--- src/rtl/act_pool_unit.sv ---
// act_pool_unit: LeakyReLU activation followed by optional 2:1 max-pool along position,
// with valid/ready handshakes on both ports and an IDLE/RUN/DONE frame controller.
module act_pool_unit #(
  parameter int DATA_WIDTH  = 16,
  parameter int FRAME_LEN   = 16,
  parameter int NUM_CH      = 4,
  parameter int POOL        = 2,
  parameter int LEAKY_SHIFT = 2,
  parameter int ACT_EN      = 1
) (
  input  logic                  clk,
  input  logic                  rst_n,
  input  logic                  start,
  input  logic [DATA_WIDTH-1:0] data_in,
  input  logic                  data_valid,
  output logic                  data_ready,
  output logic [DATA_WIDTH-1:0] data_out,
  output logic                  data_out_valid,
  input  logic                  data_out_ready,
  output logic                  busy,
  output logic                  done
);
  localparam int NOUT = NUM_CH * FRAME_LEN / POOL;
  localparam int PW   = FRAME_LEN > 1 ? $clog2(FRAME_LEN) : 1;
  localparam int CHW  = $clog2(NUM_CH + 1);
  localparam int OW   = $clog2(NOUT + 1);
  localparam logic [PW-1:0]  PLAST = PW'(FRAME_LEN - 1);
  localparam logic [CHW-1:0] CHEND = CHW'(NUM_CH);
  localparam logic [OW-1:0]  OLAST = OW'(NOUT - 1);
  typedef enum logic [1:0] {IDLE, RUN, DONE} state_t;
  state_t state, state_nx;
  logic [PW-1:0] pos;
  logic [CHW-1:0] ch;
  logic [OW-1:0] out_cnt;
  logic signed [DATA_WIDTH-1:0] held, act, pooled;
  logic accept, win_done, emit, out_xfer, last_out;
  assign act      = (ACT_EN != 0 && data_in[DATA_WIDTH-1]) ? $signed(data_in) >>> LEAKY_SHIFT : $signed(data_in);
  assign win_done = POOL == 1 || pos[0];
  assign pooled   = POOL == 1 ? act : (act > held ? act : held);
  assign accept   = data_ready && data_valid;
  assign emit     = accept && win_done;
  assign out_xfer = data_out_valid && data_out_ready;
  assign last_out = out_xfer && out_cnt == OLAST;
  always_ff @(posedge clk or negedge rst_n)
    if (!rst_n) state <= IDLE;
    else state <= state_nx;
  always_comb begin
    state_nx   = state == IDLE ? (start ? RUN : IDLE) : state == RUN ? (last_out ? DONE : RUN) : IDLE;
    busy       = state == RUN;
    done       = state == DONE;
    data_ready = state == RUN && ch != CHEND && (!data_out_valid || data_out_ready);
  end
  // ch reaches NUM_CH exactly when the last input of the frame has been accepted
  always_ff @(posedge clk or negedge rst_n)
    if (!rst_n) begin
      pos            <= '0;
      ch             <= '0;
      out_cnt        <= '0;
      held           <= '0;
      data_out       <= '0;
      data_out_valid <= 1'b0;
    end else if (state == IDLE && start) begin
      pos     <= '0;
      ch      <= '0;
      out_cnt <= '0;
      held    <= '0;
    end else begin
      if (accept) begin
        pos <= pos == PLAST ? '0 : pos + 1'b1;
        ch  <= pos == PLAST ? ch + 1'b1 : ch;
        if (!win_done) held <= act;
      end
      if (out_xfer) out_cnt <= out_cnt + 1'b1;
      if (emit) begin
        data_out       <= pooled;
        data_out_valid <= 1'b1;
      end else if (out_xfer) data_out_valid <= 1'b0;
    end
endmodule

--- config.mk ---
export PLATFORM = asap7
export DESIGN_NAME = act_pool_unit
export DESIGN_NICKNAME = d
export VERILOG_FILES = /design/src/rtl/act_pool_unit.sv
export SDC_FILE = /design/constraint.sdc
export NUM_CORES = 1
export LEC_CHECK = 0
export BUFFER_PORTS_ARGS = -buffer_cell BUFx4_ASAP7_75t_R
export CORE_MARGIN = 1.2
export CORE_UTILIZATION = 64
export CORNER = BC
export CTS_BUF_LIST = BUFx4_ASAP7_75t_R BUFx8_ASAP7_75t_R BUFx16f_ASAP7_75t_R
export CTS_CLUSTER_DIAMETER = 40
export CTS_CLUSTER_SIZE = 20
export DETAILED_ROUTE_END_ITERATION = 7
export GPL_ROUTABILITY_DRIVEN = 0
export HOLD_SLACK_MARGIN = 6.0
export PLACE_DENSITY = 0.94
export REMOVE_ABC_BUFFERS = 1
export SLEW_MARGIN = 40
export SYNTH_ARGS = -nofsm -noshare
export SYNTH_HDL_FRONTEND = slang
export SYNTH_SLANG_ARGS = --single-unit
--- constraint.sdc ---
# times in ps, capacitances in fF
create_clock -name clk -period 720 [get_ports clk]
set_input_delay 72 -clock clk [delete_from_list [all_inputs] [get_ports clk]]
set_output_delay 72 -clock clk [all_outputs]
set_load 0.5 [all_outputs]
After elaboration in Yosys (flattened, before gate mapping):

Cells that the tools add are included.

* flip-flop bits (word level): 48
* input bits: 21
* logic and storage cells: 55

* add/subtract/negate cells: 3
* magnitude comparators: 1
* equality and inequality tests: 6
* multiplexer cells: 19
* bitwise operators: 1
* reduce and logical (&&, ||, !) cells: 18

Operators by type and width (count)
* $mux 16: 5
* $gt 16x16->1: 1
* $mux 4: 3
* $mux 6: 2
* $mux 3: 3
* $reduce_and 2->1: 4
* $reduce_bool 2->1: 4
* $logic_and 1x1->1: 7
* $add 6x1->6 const B: 1
* $eq 6x5->1 const B: 1
* $mux 2: 3
* $add 4x1->4 const B: 1
* $eq 4x4->1 const B: 1
* $add 3x1->3 const B: 1
* $mux 1: 3
* $ne 3x3->1 const B: 1
* $eq 2x1->1 const B: 1
* $eq 2x2->1 const B: 1
* $logic_not 2->1: 1
* $ne 2x1->1 const B: 1
* $logic_not 1->1: 1
* $logic_or 1x1->1: 1
* $not 1->1: 1

Depth between registers and ports, before layout:

Gate-level depths: netlist (run 1).

* depth after elaboration: 7
* mapped depth: 11

Worst setup path before layout (run 1):

Ideal clock, no wire load.

* path kind: input port to flip-flop
* from: in data_in[15]
* to: reg data_out[9]
* library setup time: 14.7 ps
* data arrival time: 276.5 ps
* required time: 705.3 ps
* setup slack: 428.8 ps
* stages: 11
* cell sequence: BUFx6f -> AND2x4 -> AO21x2 -> XNOR2x2 -> AND4x1 -> AND4x2 -> AO21x2 -> BUFx6f -> BUFx12f -> OA31x2 -> AO22x2

* cells in the longest elaborated chain, start to end: 3

RTL lines
* start, declared: RTL line 14 `input logic [DATA_WIDTH-1:0] data_in,`
* $mux 16 *: RTL line 37 `assign act = (ACT_EN != 0 && data_in[DATA_WIDTH-1]) ? $signed(data_in) >>> LEAKY_SHIFT : $signed(data_in);`
* $gt 16x16->1: RTL line 39 `assign pooled = POOL == 1 ? act : (act > held ? act : held);`
* $mux 16 *: RTL line 39
* end signal, assigned: RTL line 75 `data_out <= pooled;`
* end, declared: RTL line 17 `output logic [DATA_WIDTH-1:0] data_out,`

Every way passes the cells marked *; elsewhere a longest branch is shown, timed or not.
A chain may end at the register's enable or synchronous reset.

Worst setup path after layout (run 1):

* from: in data_in[15]
* to: reg data_out[7]

Same word-level chain as after synthesis.

==> impl_metrics.py, run 1 <==
metrics = {
    "floorplan": {
        "pin_count": 41,
        "core-area_um2": 67.80,
        "start_util_pct": 67.59,
        "num_rows": 30,
        "chipWidth_um": 10.86,
        "die_y_um": 10.86,
        "fp.dieArea_um2": 118.0,
    },
    "routing": {
        "viasPerCell": 7.237,
        "first_pass_iters": 4,
        "wl_per_cell_um": 1.874,
        "vias": 3271,
        "drc": 0,
        "wl_um": 847,
        "final_antenna_net_count": 0,
        "detail_route.iter0.violations": 95,
    },
    "cells_and_area": {
        "diodes": 0,
        "areaGrowthSynthToFinish_pct": 14.76,
        "nNetsFinal": 413,
        "drive_gt1_share_pct": 35.20,
    },
    "cts": {
        "htreeDepth": 2,
        "clk_path_buf_depth": 2,
        "hold_buffers": 0,
        "clock_sinks": 48,
        "cts.clk_slew.worst_paths_ps": 21,
        "clkLatencyLatePin_ps": 44,
        "cts-root-buf": "BUFx4",
        "cts-buffers-inserted": 5,
        "cts_setup_buffers": 0,
        "cts-resized-gates": 0,
        "cts_tree": "built",
    },
    "status": {
        "status": "finished, final reports clean",
    },
    "timing": {
        "finalSetupTns_ps": 0,
        "fin_crit_ps": 308.6,
        "worstMarginPinSlew_ps": 155.8,
        "hold_violations": 0,
        "worst_slack_ps": 411.4,
        "slew_headroom_pct": 51.32,
        "fmax_mhz": 3240,
        "fin_crit_sh_pct": 42.86,
        "final_max_slew_viol_count": 0,
        "rsz0062_at_grt": "no",
        "setup_viol": 0,
        "skew_ps": 3.448,
    },
    "setup_path": {
        "crit_arrival_ps": 338,
        "crit_type": "in2reg",
        "cp_max_fo": 25,
        "r2r_setup_slack_ps": 456,
        "ff2ff_path_depth": 7,
        "cp-end-kind": "register",
        "cp-start-kind": "input pin",
        "worstPathRequired_ps": 750,
        "rr_startpoint": "held[14]",
        "rr_endpoint": "data_out[7]",
    },
    "placed_design": {
        "dp_hpwl_um": 631.2,
        "port_buffers": 40,
        "dp_slack_ps": 371.8,
    },
    "synthesis": {
        "synth_ff_type": "DFFASRHQNx1",
        "ys_async_sr_fraction_pct": 100.0,
        "ys_seq_area_share_pct": 39.71,
        "synth_area_um2": 45.83,
        "synthCells": 314,
        "syn_area_per_cell_um2": 0.1459,
        "ys_seq_elements": 48,
        "synth_cell_types": 46,
        "yosys_warnings": 1,
    },
    "min_path": {
        "min_path_type": "in2async",
    },
    "power_and_ir_drop": {
        "vdd.ir_drop.worst_uv": 1928,
        "p_leak_uw": 0.02613,
        "power_density_nw_per_um2": 9258,
    },
    "grt": {
        "grtUsageTotal_pct": 8.782,
        "grt_pass1_vias": 3049,
        "grt_pass1_wl_um": 1397,
        "grt_start_max_net_pins": 49,
        "overflow": 0,
    },
    "flow_run": {
        "drv_cap": 0,
    },
}
-- state kept, by name, indices dropped and copies added (netlist names) --
name / count
state: 2
out_cnt: 6
data_out_valid: 1
data_out: 16
ch: 3
pos: 4
held: 16
-- cells in the final DEF, fill, tap and decap left out, types with 2 or more instances in the layout --
| cell | Yosys | routed |
|---|---|---|
| DFFASRHQNx1 | 48 | 48 |
| TIEHIx1 | 1 | 48 |
| BUFx4 | 0 | 45 |
| AO21x1 | 40 | 40 |
| INVx1 | 38 | 38 |
| AND3x1 | 28 | 28 |
| AND2x2 | 17 | 17 |
| OR3x1 | 13 | 13 |
| OA31x2 | 13 | 13 |
| XNOR2x2 | 12 | 12 |
| AO22x2 | 10 | 10 |
| NAND2x1 | 8 | 8 |
| OR2x2 | 7 | 7 |
| OAI21x1 | 7 | 7 |
| AO22x1 | 6 | 6 |
| AO21x2 | 6 | 6 |
| OA211x2 | 4 | 4 |
| NOR2x1 | 3 | 3 |
| OA22x2 | 3 | 3 |
| AND5x1 | 3 | 3 |
| XOR2x2 | 3 | 3 |
| INVx2 | 1 | 2 |
| AND2x4 | 2 | 2 |
| AND4x1 | 2 | 2 |
| AND4x2 | 2 | 2 |
| OR4x1 | 2 | 2 |
| OA21x2 | 2 | 2 |
| OAI22x1 | 2 | 2 |
| AOI21x1 | 2 | 2 |
-- power by group --
part | total (uW) | leakage, uW | switching [uW] | internal, uW
registers | 176 | 0.00532 | 31.2 | 145
logic | 260 | 0.0203 | 113 | 148
clock network | 50.3 | 0.000478 | 32.2 | 18.1
total | 487 | 0.0261 | 176 | 311
-- cell type report --
type                    count  area, um^2
repair buffers             40       4.082
inverters                  39       1.720
multi-input cells         210       24.09
clock buffers               5      0.5103
tie cells                  48       2.100
well taps                  60       1.750
fillers                   305       15.21
clock inverters             2      0.1458
flip-flops and latches     48       18.20
-- kinds of logic (layout without fill, tap and decap cells) --
family                   after synthesis  in the layout  share of synthesized area (%)
other                                  1             48                        0.09545
flip-flops                            48             48                          39.71
XOR/XNOR                              15             15                          5.250
adder cells (fa/ha/maj)                1              1                         0.2864
buffers and inverters                 55             86                          7.636
AO/OA/AOI/OAI                        101            101                          27.71
AND/OR/NAND/NOR                       93             93                          19.31
-- metal layers --
layer	track usage (%)	wire length [um]	vias to the layer above
M1	-	-	1210
M2	18.91	290	1775
M3	18.75	432	245
M4	2.194	92	41
M5	2.683	32	0
M6	0	0	0
M7	0	0	-
-- critical path, stage by stage --
cell and delay (ps):
BUFx4 28, INVx2 25, AO21x1 32, XNOR2x2 24, AND5x1 31, AND4x2 32, AO21x2 38, OA31x2 29
AO22x2 16
-- synthesized netlist by cell type (4+ instances only) --
cell	count	area [um^2]
DFFASRHQNx1	48	18.20
AO21x1	40	3.499
INVx1	38	1.662
AND3x1	28	2.449
AND2x2	17	1.487
OA31x2	13	2.843
OR3x1	13	1.137
XNOR2x2	12	1.925
AO22x2	10	1.458
BUFx2	8	0.5832
NAND2x1	8	0.6998
OAI21x1	7	0.8165
OR2x2	7	0.6124
AO21x2	6	0.6124
AO22x1	6	0.7873
BUFx6f	5	0.7290
OA211x2	4	0.4666
-- worst max-delay path by stage --
stage | from | depth (start not counted) | slack [ps] | end
floorplan | data_in[15] | 8 | 432 | data_out[0]
global placement | data_in[15] | 9 | 376 | data_out[12]
detailed placement | data_in[15] | 9 | 372 | data_out[1]
CTS | data_in[15] | 9 | 417 | data_out[1]
global route | data_in[15] | 9 | 408 | data_out[7]
finish | data_in[15] | 9 | 411 | data_out[7]
-- metrics by stage --
step	std cells	total power, uW	util (%)	hold WS [ps]	instance area (um^2)
3_5_place_dp	445	437.8	76.60	39.24	51.93
5_1_grt	452	502.9	77.57	40.58	52.59
6_report	452	486.9	77.57	34.83	52.59
3_3_place_gp	445	433.4	76.60	38.90	51.93
2_1_floorplan	345	376.2	-	37.28	46.10
4_1_cts	452	486.2	77.57	39.64	52.59
(Power assumes the default switching activity.)
==> run 2, diff against run 1 <==
- CORE_UTILIZATION: 64 -> 53
- PLACE_DENSITY: 0.94 -> 0.84
- clock period: 720 -> 280 ps (I/O delays scaled with it)
==> impl_metrics.py, run 2 (synthesis results as in run 1) <==
metrics = {
    "setup_path": {
        "crit_chain": "AND2x2, MAJx2, OR3x1, AO32x1, AO211x2, NOR3x2, OA31x2, AO22x2",
        "rr_endpoint": "data_out[12]",
        "crit_arrival_ps": 294,
        "rr_startpoint": "held[13]",
        "cpMaxStageDelayCell": "DFFASRHQNx1",
        "crit_buf_inv": 0,
        "cp-end-kind": "register",
        "cp_max_fo": 17,
        "cpPeakStageDelay_ps": 58,
        "cp-start-kind": "register",
        "worstPathRequired_ps": 311,
        "crit_type": "reg2reg",
        "r2r_setup_slack_ps": 17,
        "crit_family": "compound AO/OA/AOI/OAI gates",
        "ff2ff_path_depth": 8,
    },
    "timing": {
        "skew_ps": 4.418,
        "slew_headroom_pct": 64.24,
        "fin_crit_ps": 263.1,
        "setup_viol": 0,
        "hold_violations": 0,
        "worstMarginPinSlew_ps": 114.4,
        "fmax_mhz": 3801,
        "final_max_slew_viol_count": 0,
        "finalSetupTns_ps": 0,
        "fin_crit_sh_pct": 93.95,
        "rsz0062_at_grt": "no",
        "worst_slack_ps": 16.93,
    },
    "cells_and_area": {
        "drive_gt1_share_pct": 37.28,
        "n_fill_cell": 419,
        "diodes": 0,
        "fin_util_pct": 65.59,
        "largestRegisters": "data_out: 16 flops, held: 16 flops, out_cnt: 6 flops",
        "areaGrowthSynthToFinish_pct": 17.75,
        "regArea_um2": 18.20,
        "layout_common_cells": "DFFASRHQNx1, TIEHIx1, BUFx4",
        "nNetsFinal": 425,
        "fin_area_um2": 53.96,
        "multi_input_area_um2": 24.09,
    },
    "placed_design": {
        "dp_slack_ps": -2.884,
        "dpl_cell_area_um2": 52.81,
        "dp_hpwl_um": 662.9,
        "port_buffers": 40,
    },
    "routing": {
        "detail_route.iter0.violations": 116,
        "wl_um": 921,
        "wl_per_cell_um": 1.955,
        "first_pass_iters": 4,
        "final_antenna_net_count": 0,
        "drc": 0,
        "vias": 3288,
        "viasPerCell": 6.981,
    },
    "min_path": {
        "min_path_type": "in2async",
    },
    "cts": {
        "clock_sinks": 48,
        "cts-resized-gates": 0,
        "cts-buffers-inserted": 5,
        "cts.clk_slew.worst_paths_ps": 24,
        "htreeDepth": 2,
        "cts_setup_buffers": 0,
        "cts_tree": "built",
        "clkLatencyLatePin_ps": 45,
        "clk_path_buf_depth": 2,
        "cts-root-buf": "BUFx4",
    },
    "floorplan": {
        "chipWidth_um": 11.70,
        "start_util_pct": 55.70,
        "die_y_um": 11.70,
        "pin_count": 41,
        "num_rows": 33,
        "fp.dieArea_um2": 136.8,
        "core-area_um2": 82.27,
    },
    "grt": {
        "grt_pass1_vias": 3168,
        "grt_start_max_net_pins": 49,
        "overflow": 0,
        "grtUsageTotal_pct": 8.424,
        "grt_pass1_wl_um": 1506,
    },
    "status": {
        "status": "finished, final reports clean",
    },
    "power_and_ir_drop": {
        "vdd.ir_drop.worst_uv": 5951,
        "power_density_nw_per_um2": 23850,
        "p_leak_uw": 0.02717,
    },
    "flow_run": {
        "drv_cap": 0,
    },
}
[run 2: layout make-up]
class	count	share of cell area, %
Multi-Input combinational cell	210	44.64
Sequential cell	48	33.72
Timing Repair Buffer	52	9.403
Tie cell	48	3.891
Tap cell	66	3.567
Inverter	39	3.188
Clock buffer	6	1.270
Clock inverter	2	0.3242
[run 2: how the worst max path moves through the flow]
stage,start,slack (ps),cells after the start,end
2_1_floorplan,data_in[15],36,8,data_out[0]
3_3_place_gp,data_in[15],0.8,9,data_out[7]
3_5_place_dp,data_in[15],-3,9,data_out[0]
4_1_cts,held[13],19,8,data_out[12]
5_1_grt,held[13],12,8,data_out[12]
6_report,held[13],17,8,data_out[12]
[run 2: stage by stage]
stage	total power [uW]	std cells	hold slack, ps
floorplan	967.4	345	11.10
detailed placement	1137	459	39.00
global placement	1126	459	38.84
finish	1287	471	5.087
global route	1330	471	7.340
CTS	1287	471	9.757
[run 2: timing repair]
item,in CTS,in global routing
hold buffers,4,0
setup endpoints to repair,0,0
hold endpoints to repair,51,0
[run 2: power breakdown]
group          total (uW)  internal (uW)  switching (uW)
logic                 682            388             294
registers             452            372            79.7
clock network         153           64.1            89.0
total                1290            825             463
[run 2: routing by layer]
layer / track usage, % / routed length (um)
M2: 17.92 / 304
M7: 0 / 0
M6: 0 / 0
M4: 2.253 / 104
M5: 1.931 / 25
M3: 18.62 / 487
==> run 3, diff against run 2 <==
- CORE_ASPECT_RATIO: not set -> 1.75
==> impl_metrics.py, run 3 (synthesis results as in run 1) <==
metrics = {
    "timing": {
        "worst_slack_ps": 13.13,
        "fin_crit_ps": 266.9,
        "setup_viol": 0,
        "skew_ps": 2.845,
        "hold_violations": 0,
        "slew_headroom_pct": 64.52,
        "fmax_mhz": 3747,
        "rsz0062_at_grt": "no",
        "final_max_slew_viol_count": 0,
        "fin_crit_sh_pct": 95.31,
        "worstMarginPinSlew_ps": 113.5,
    },
    "setup_path": {
        "r2r_setup_slack_ps": 13,
        "cp_max_fo": 17,
        "rr_startpoint": "held[13]",
        "cp-startpoint": "held[13]",
        "cp-end-kind": "register",
        "crit_arrival_ps": 299,
        "cp-start-kind": "register",
        "crit_chain": "AND2x2, MAJx2, OR3x1, AO32x1, AO211x2, NOR3x2, OA31x2, AO22x2",
        "cpPeakStageDelay_ps": 57,
        "rr_endpoint": "data_out[11]",
        "crit_type": "reg2reg",
        "ff2ff_path_depth": 8,
        "cpMaxStageDelayCell": "DFFASRHQNx1",
        "worstPathRequired_ps": 312,
        "endpoint": "data_out[11]",
    },
    "routing": {
        "drc": 0,
        "viasPerCell": 6.509,
        "vias": 3222,
        "first_pass_iters": 2,
        "final_antenna_net_count": 0,
        "wl_per_cell_um": 1.877,
        "wl_um": 929,
        "detail_route.iter0.violations": 66,
    },
    "cells_and_area": {
        "areaGrowthSynthToFinish_pct": 19.28,
        "n_fill_cell": 440,
        "nNetsFinal": 425,
        "fin_area_um2": 54.66,
        "diodes": 0,
        "layout_common_cells": "DFFASRHQNx1, TIEHIx1, BUFx4",
        "largestRegisters": "data_out: 16 flops, held: 16 flops, out_cnt: 6 flops",
        "drive_gt1_share_pct": 37.28,
    },
    "placed_design": {
        "port_buffers": 40,
        "dp_hpwl_um": 705.3,
        "dp_slack_ps": -9.287,
        "dpl_cell_area_um2": 53.51,
    },
    "power_and_ir_drop": {
        "seqPwrFrac_pct": 35.3,
        "clkPwrFrac_pct": 11.7,
        "p_leak_uw": 0.02717,
        "p_int_uw": 822.6,
        "pwr-share-comb_pct": 52.9,
        "swShare_pct": 35.98,
        "p_switching_uw": 462.3,
        "vdd.ir_drop.worst_uv": 5709,
        "finalPower_uw": 1285,
        "power_density_nw_per_um2": 23510,
    },
    "cts": {
        "hold_buffers": 4,
        "cts-root-buf": "BUFx4",
        "cts-resized-gates": 0,
        "cts.clk_slew.worst_paths_ps": 21,
        "cts-buffers-inserted": 5,
        "clock_sinks": 48,
        "cts_tree": "built",
        "clk_path_buf_depth": 2,
        "cts_setup_buffers": 0,
        "clkLatencyLatePin_ps": 44,
        "htreeDepth": 2,
    },
    "floorplan": {
        "die_y_um": 14.70,
        "chipWidth_um": 9.429,
        "num_rows": 45,
        "start_util_pct": 54.14,
        "core-area_um2": 84.64,
        "fp.dieArea_um2": 138.6,
        "pin_count": 41,
    },
    "grt": {
        "overflow": 0,
        "grt_pass1_wl_um": 1518,
        "grtUsageTotal_pct": 8.610,
        "grt_pass1_vias": 3123,
        "grt_start_max_net_pins": 49,
    },
    "min_path": {
        "min_path_type": "in2async",
    },
    "status": {
        "status": "finished, final reports clean",
    },
    "flow_run": {
        "drv_cap": 0,
    },
}
## run 3: changes by cell type in the layout (fill, tap and decap cells not counted)
| cell | change |
|---|---|
| INVx5 | -1 |
| INVx3 | -1 |
| INVx4 | +2 |
## run 3: metrics by stage
step           TNS [ps]  util (%)  hold WS (ps)  std cells
6_report              0     64.58         4.354        495
5_1_grt               0     64.58         6.438        495
4_1_cts               0     64.58         8.844        495
3_5_place_dp     -103.1     63.22         42.08        483
3_3_place_gp     -55.66     63.22         40.57        483
2_1_floorplan         0         -         11.10        345
## run 3: how the worst min path moves through the flow
stage                         endpoint  cells past startpoint
after floorplan                  ch[0]                      0
final                      data_out[8]                      2
after CTS                      held[9]                      2
after global routing      data_out[11]                      2
after detailed placement  data_out[13]                      1
after global placement    data_out[14]                      1
## run 3: critical path: cells and delay by family (launching register included)
| family | cells | cell delay, ps |
|---|---|---|
| and+or+nand+nor | 3 | 79 |
| DFF | 1 | 57 |
| adders and majority gates | 1 | 19 |
| AOI/OAI and AO/OA | 4 | 94 |
## run 3: layout make-up
type | instances | area [um^2] | share of cell area, %
clock buffers | 6 | 0.6853 | 1.254
clock inverters | 2 | 0.1750 | 0.3201
multi-input cells | 210 | 24.09 | 44.07
inverters | 39 | 1.720 | 3.148
well taps | 90 | 2.624 | 4.801
flip-flops and latches | 48 | 18.20 | 33.29
tie cells | 48 | 2.100 | 3.841
repair buffers | 52 | 5.074 | 9.282
## run 3: power by group through the flow
stage	sequential (uW)	clock, uW	combinational [uW]
finish	454	151	680
global route	460	159	705
detailed placement	461	0	676
CTS	454	152	679
global placement	458	0	667
floorplan	448	0	519
## run 3: layer usage
metal / wire [um] / part of all wire (%) / global-route usage, %
M4: 70 / 7.5 / 2.197
M2: 297 / 32 / 16.51
M5: 27 / 2.9 / 2.571
M3: 532 / 57 / 19.97
M6: 0 / 0 / 0
M7: 0 / 0 / 0
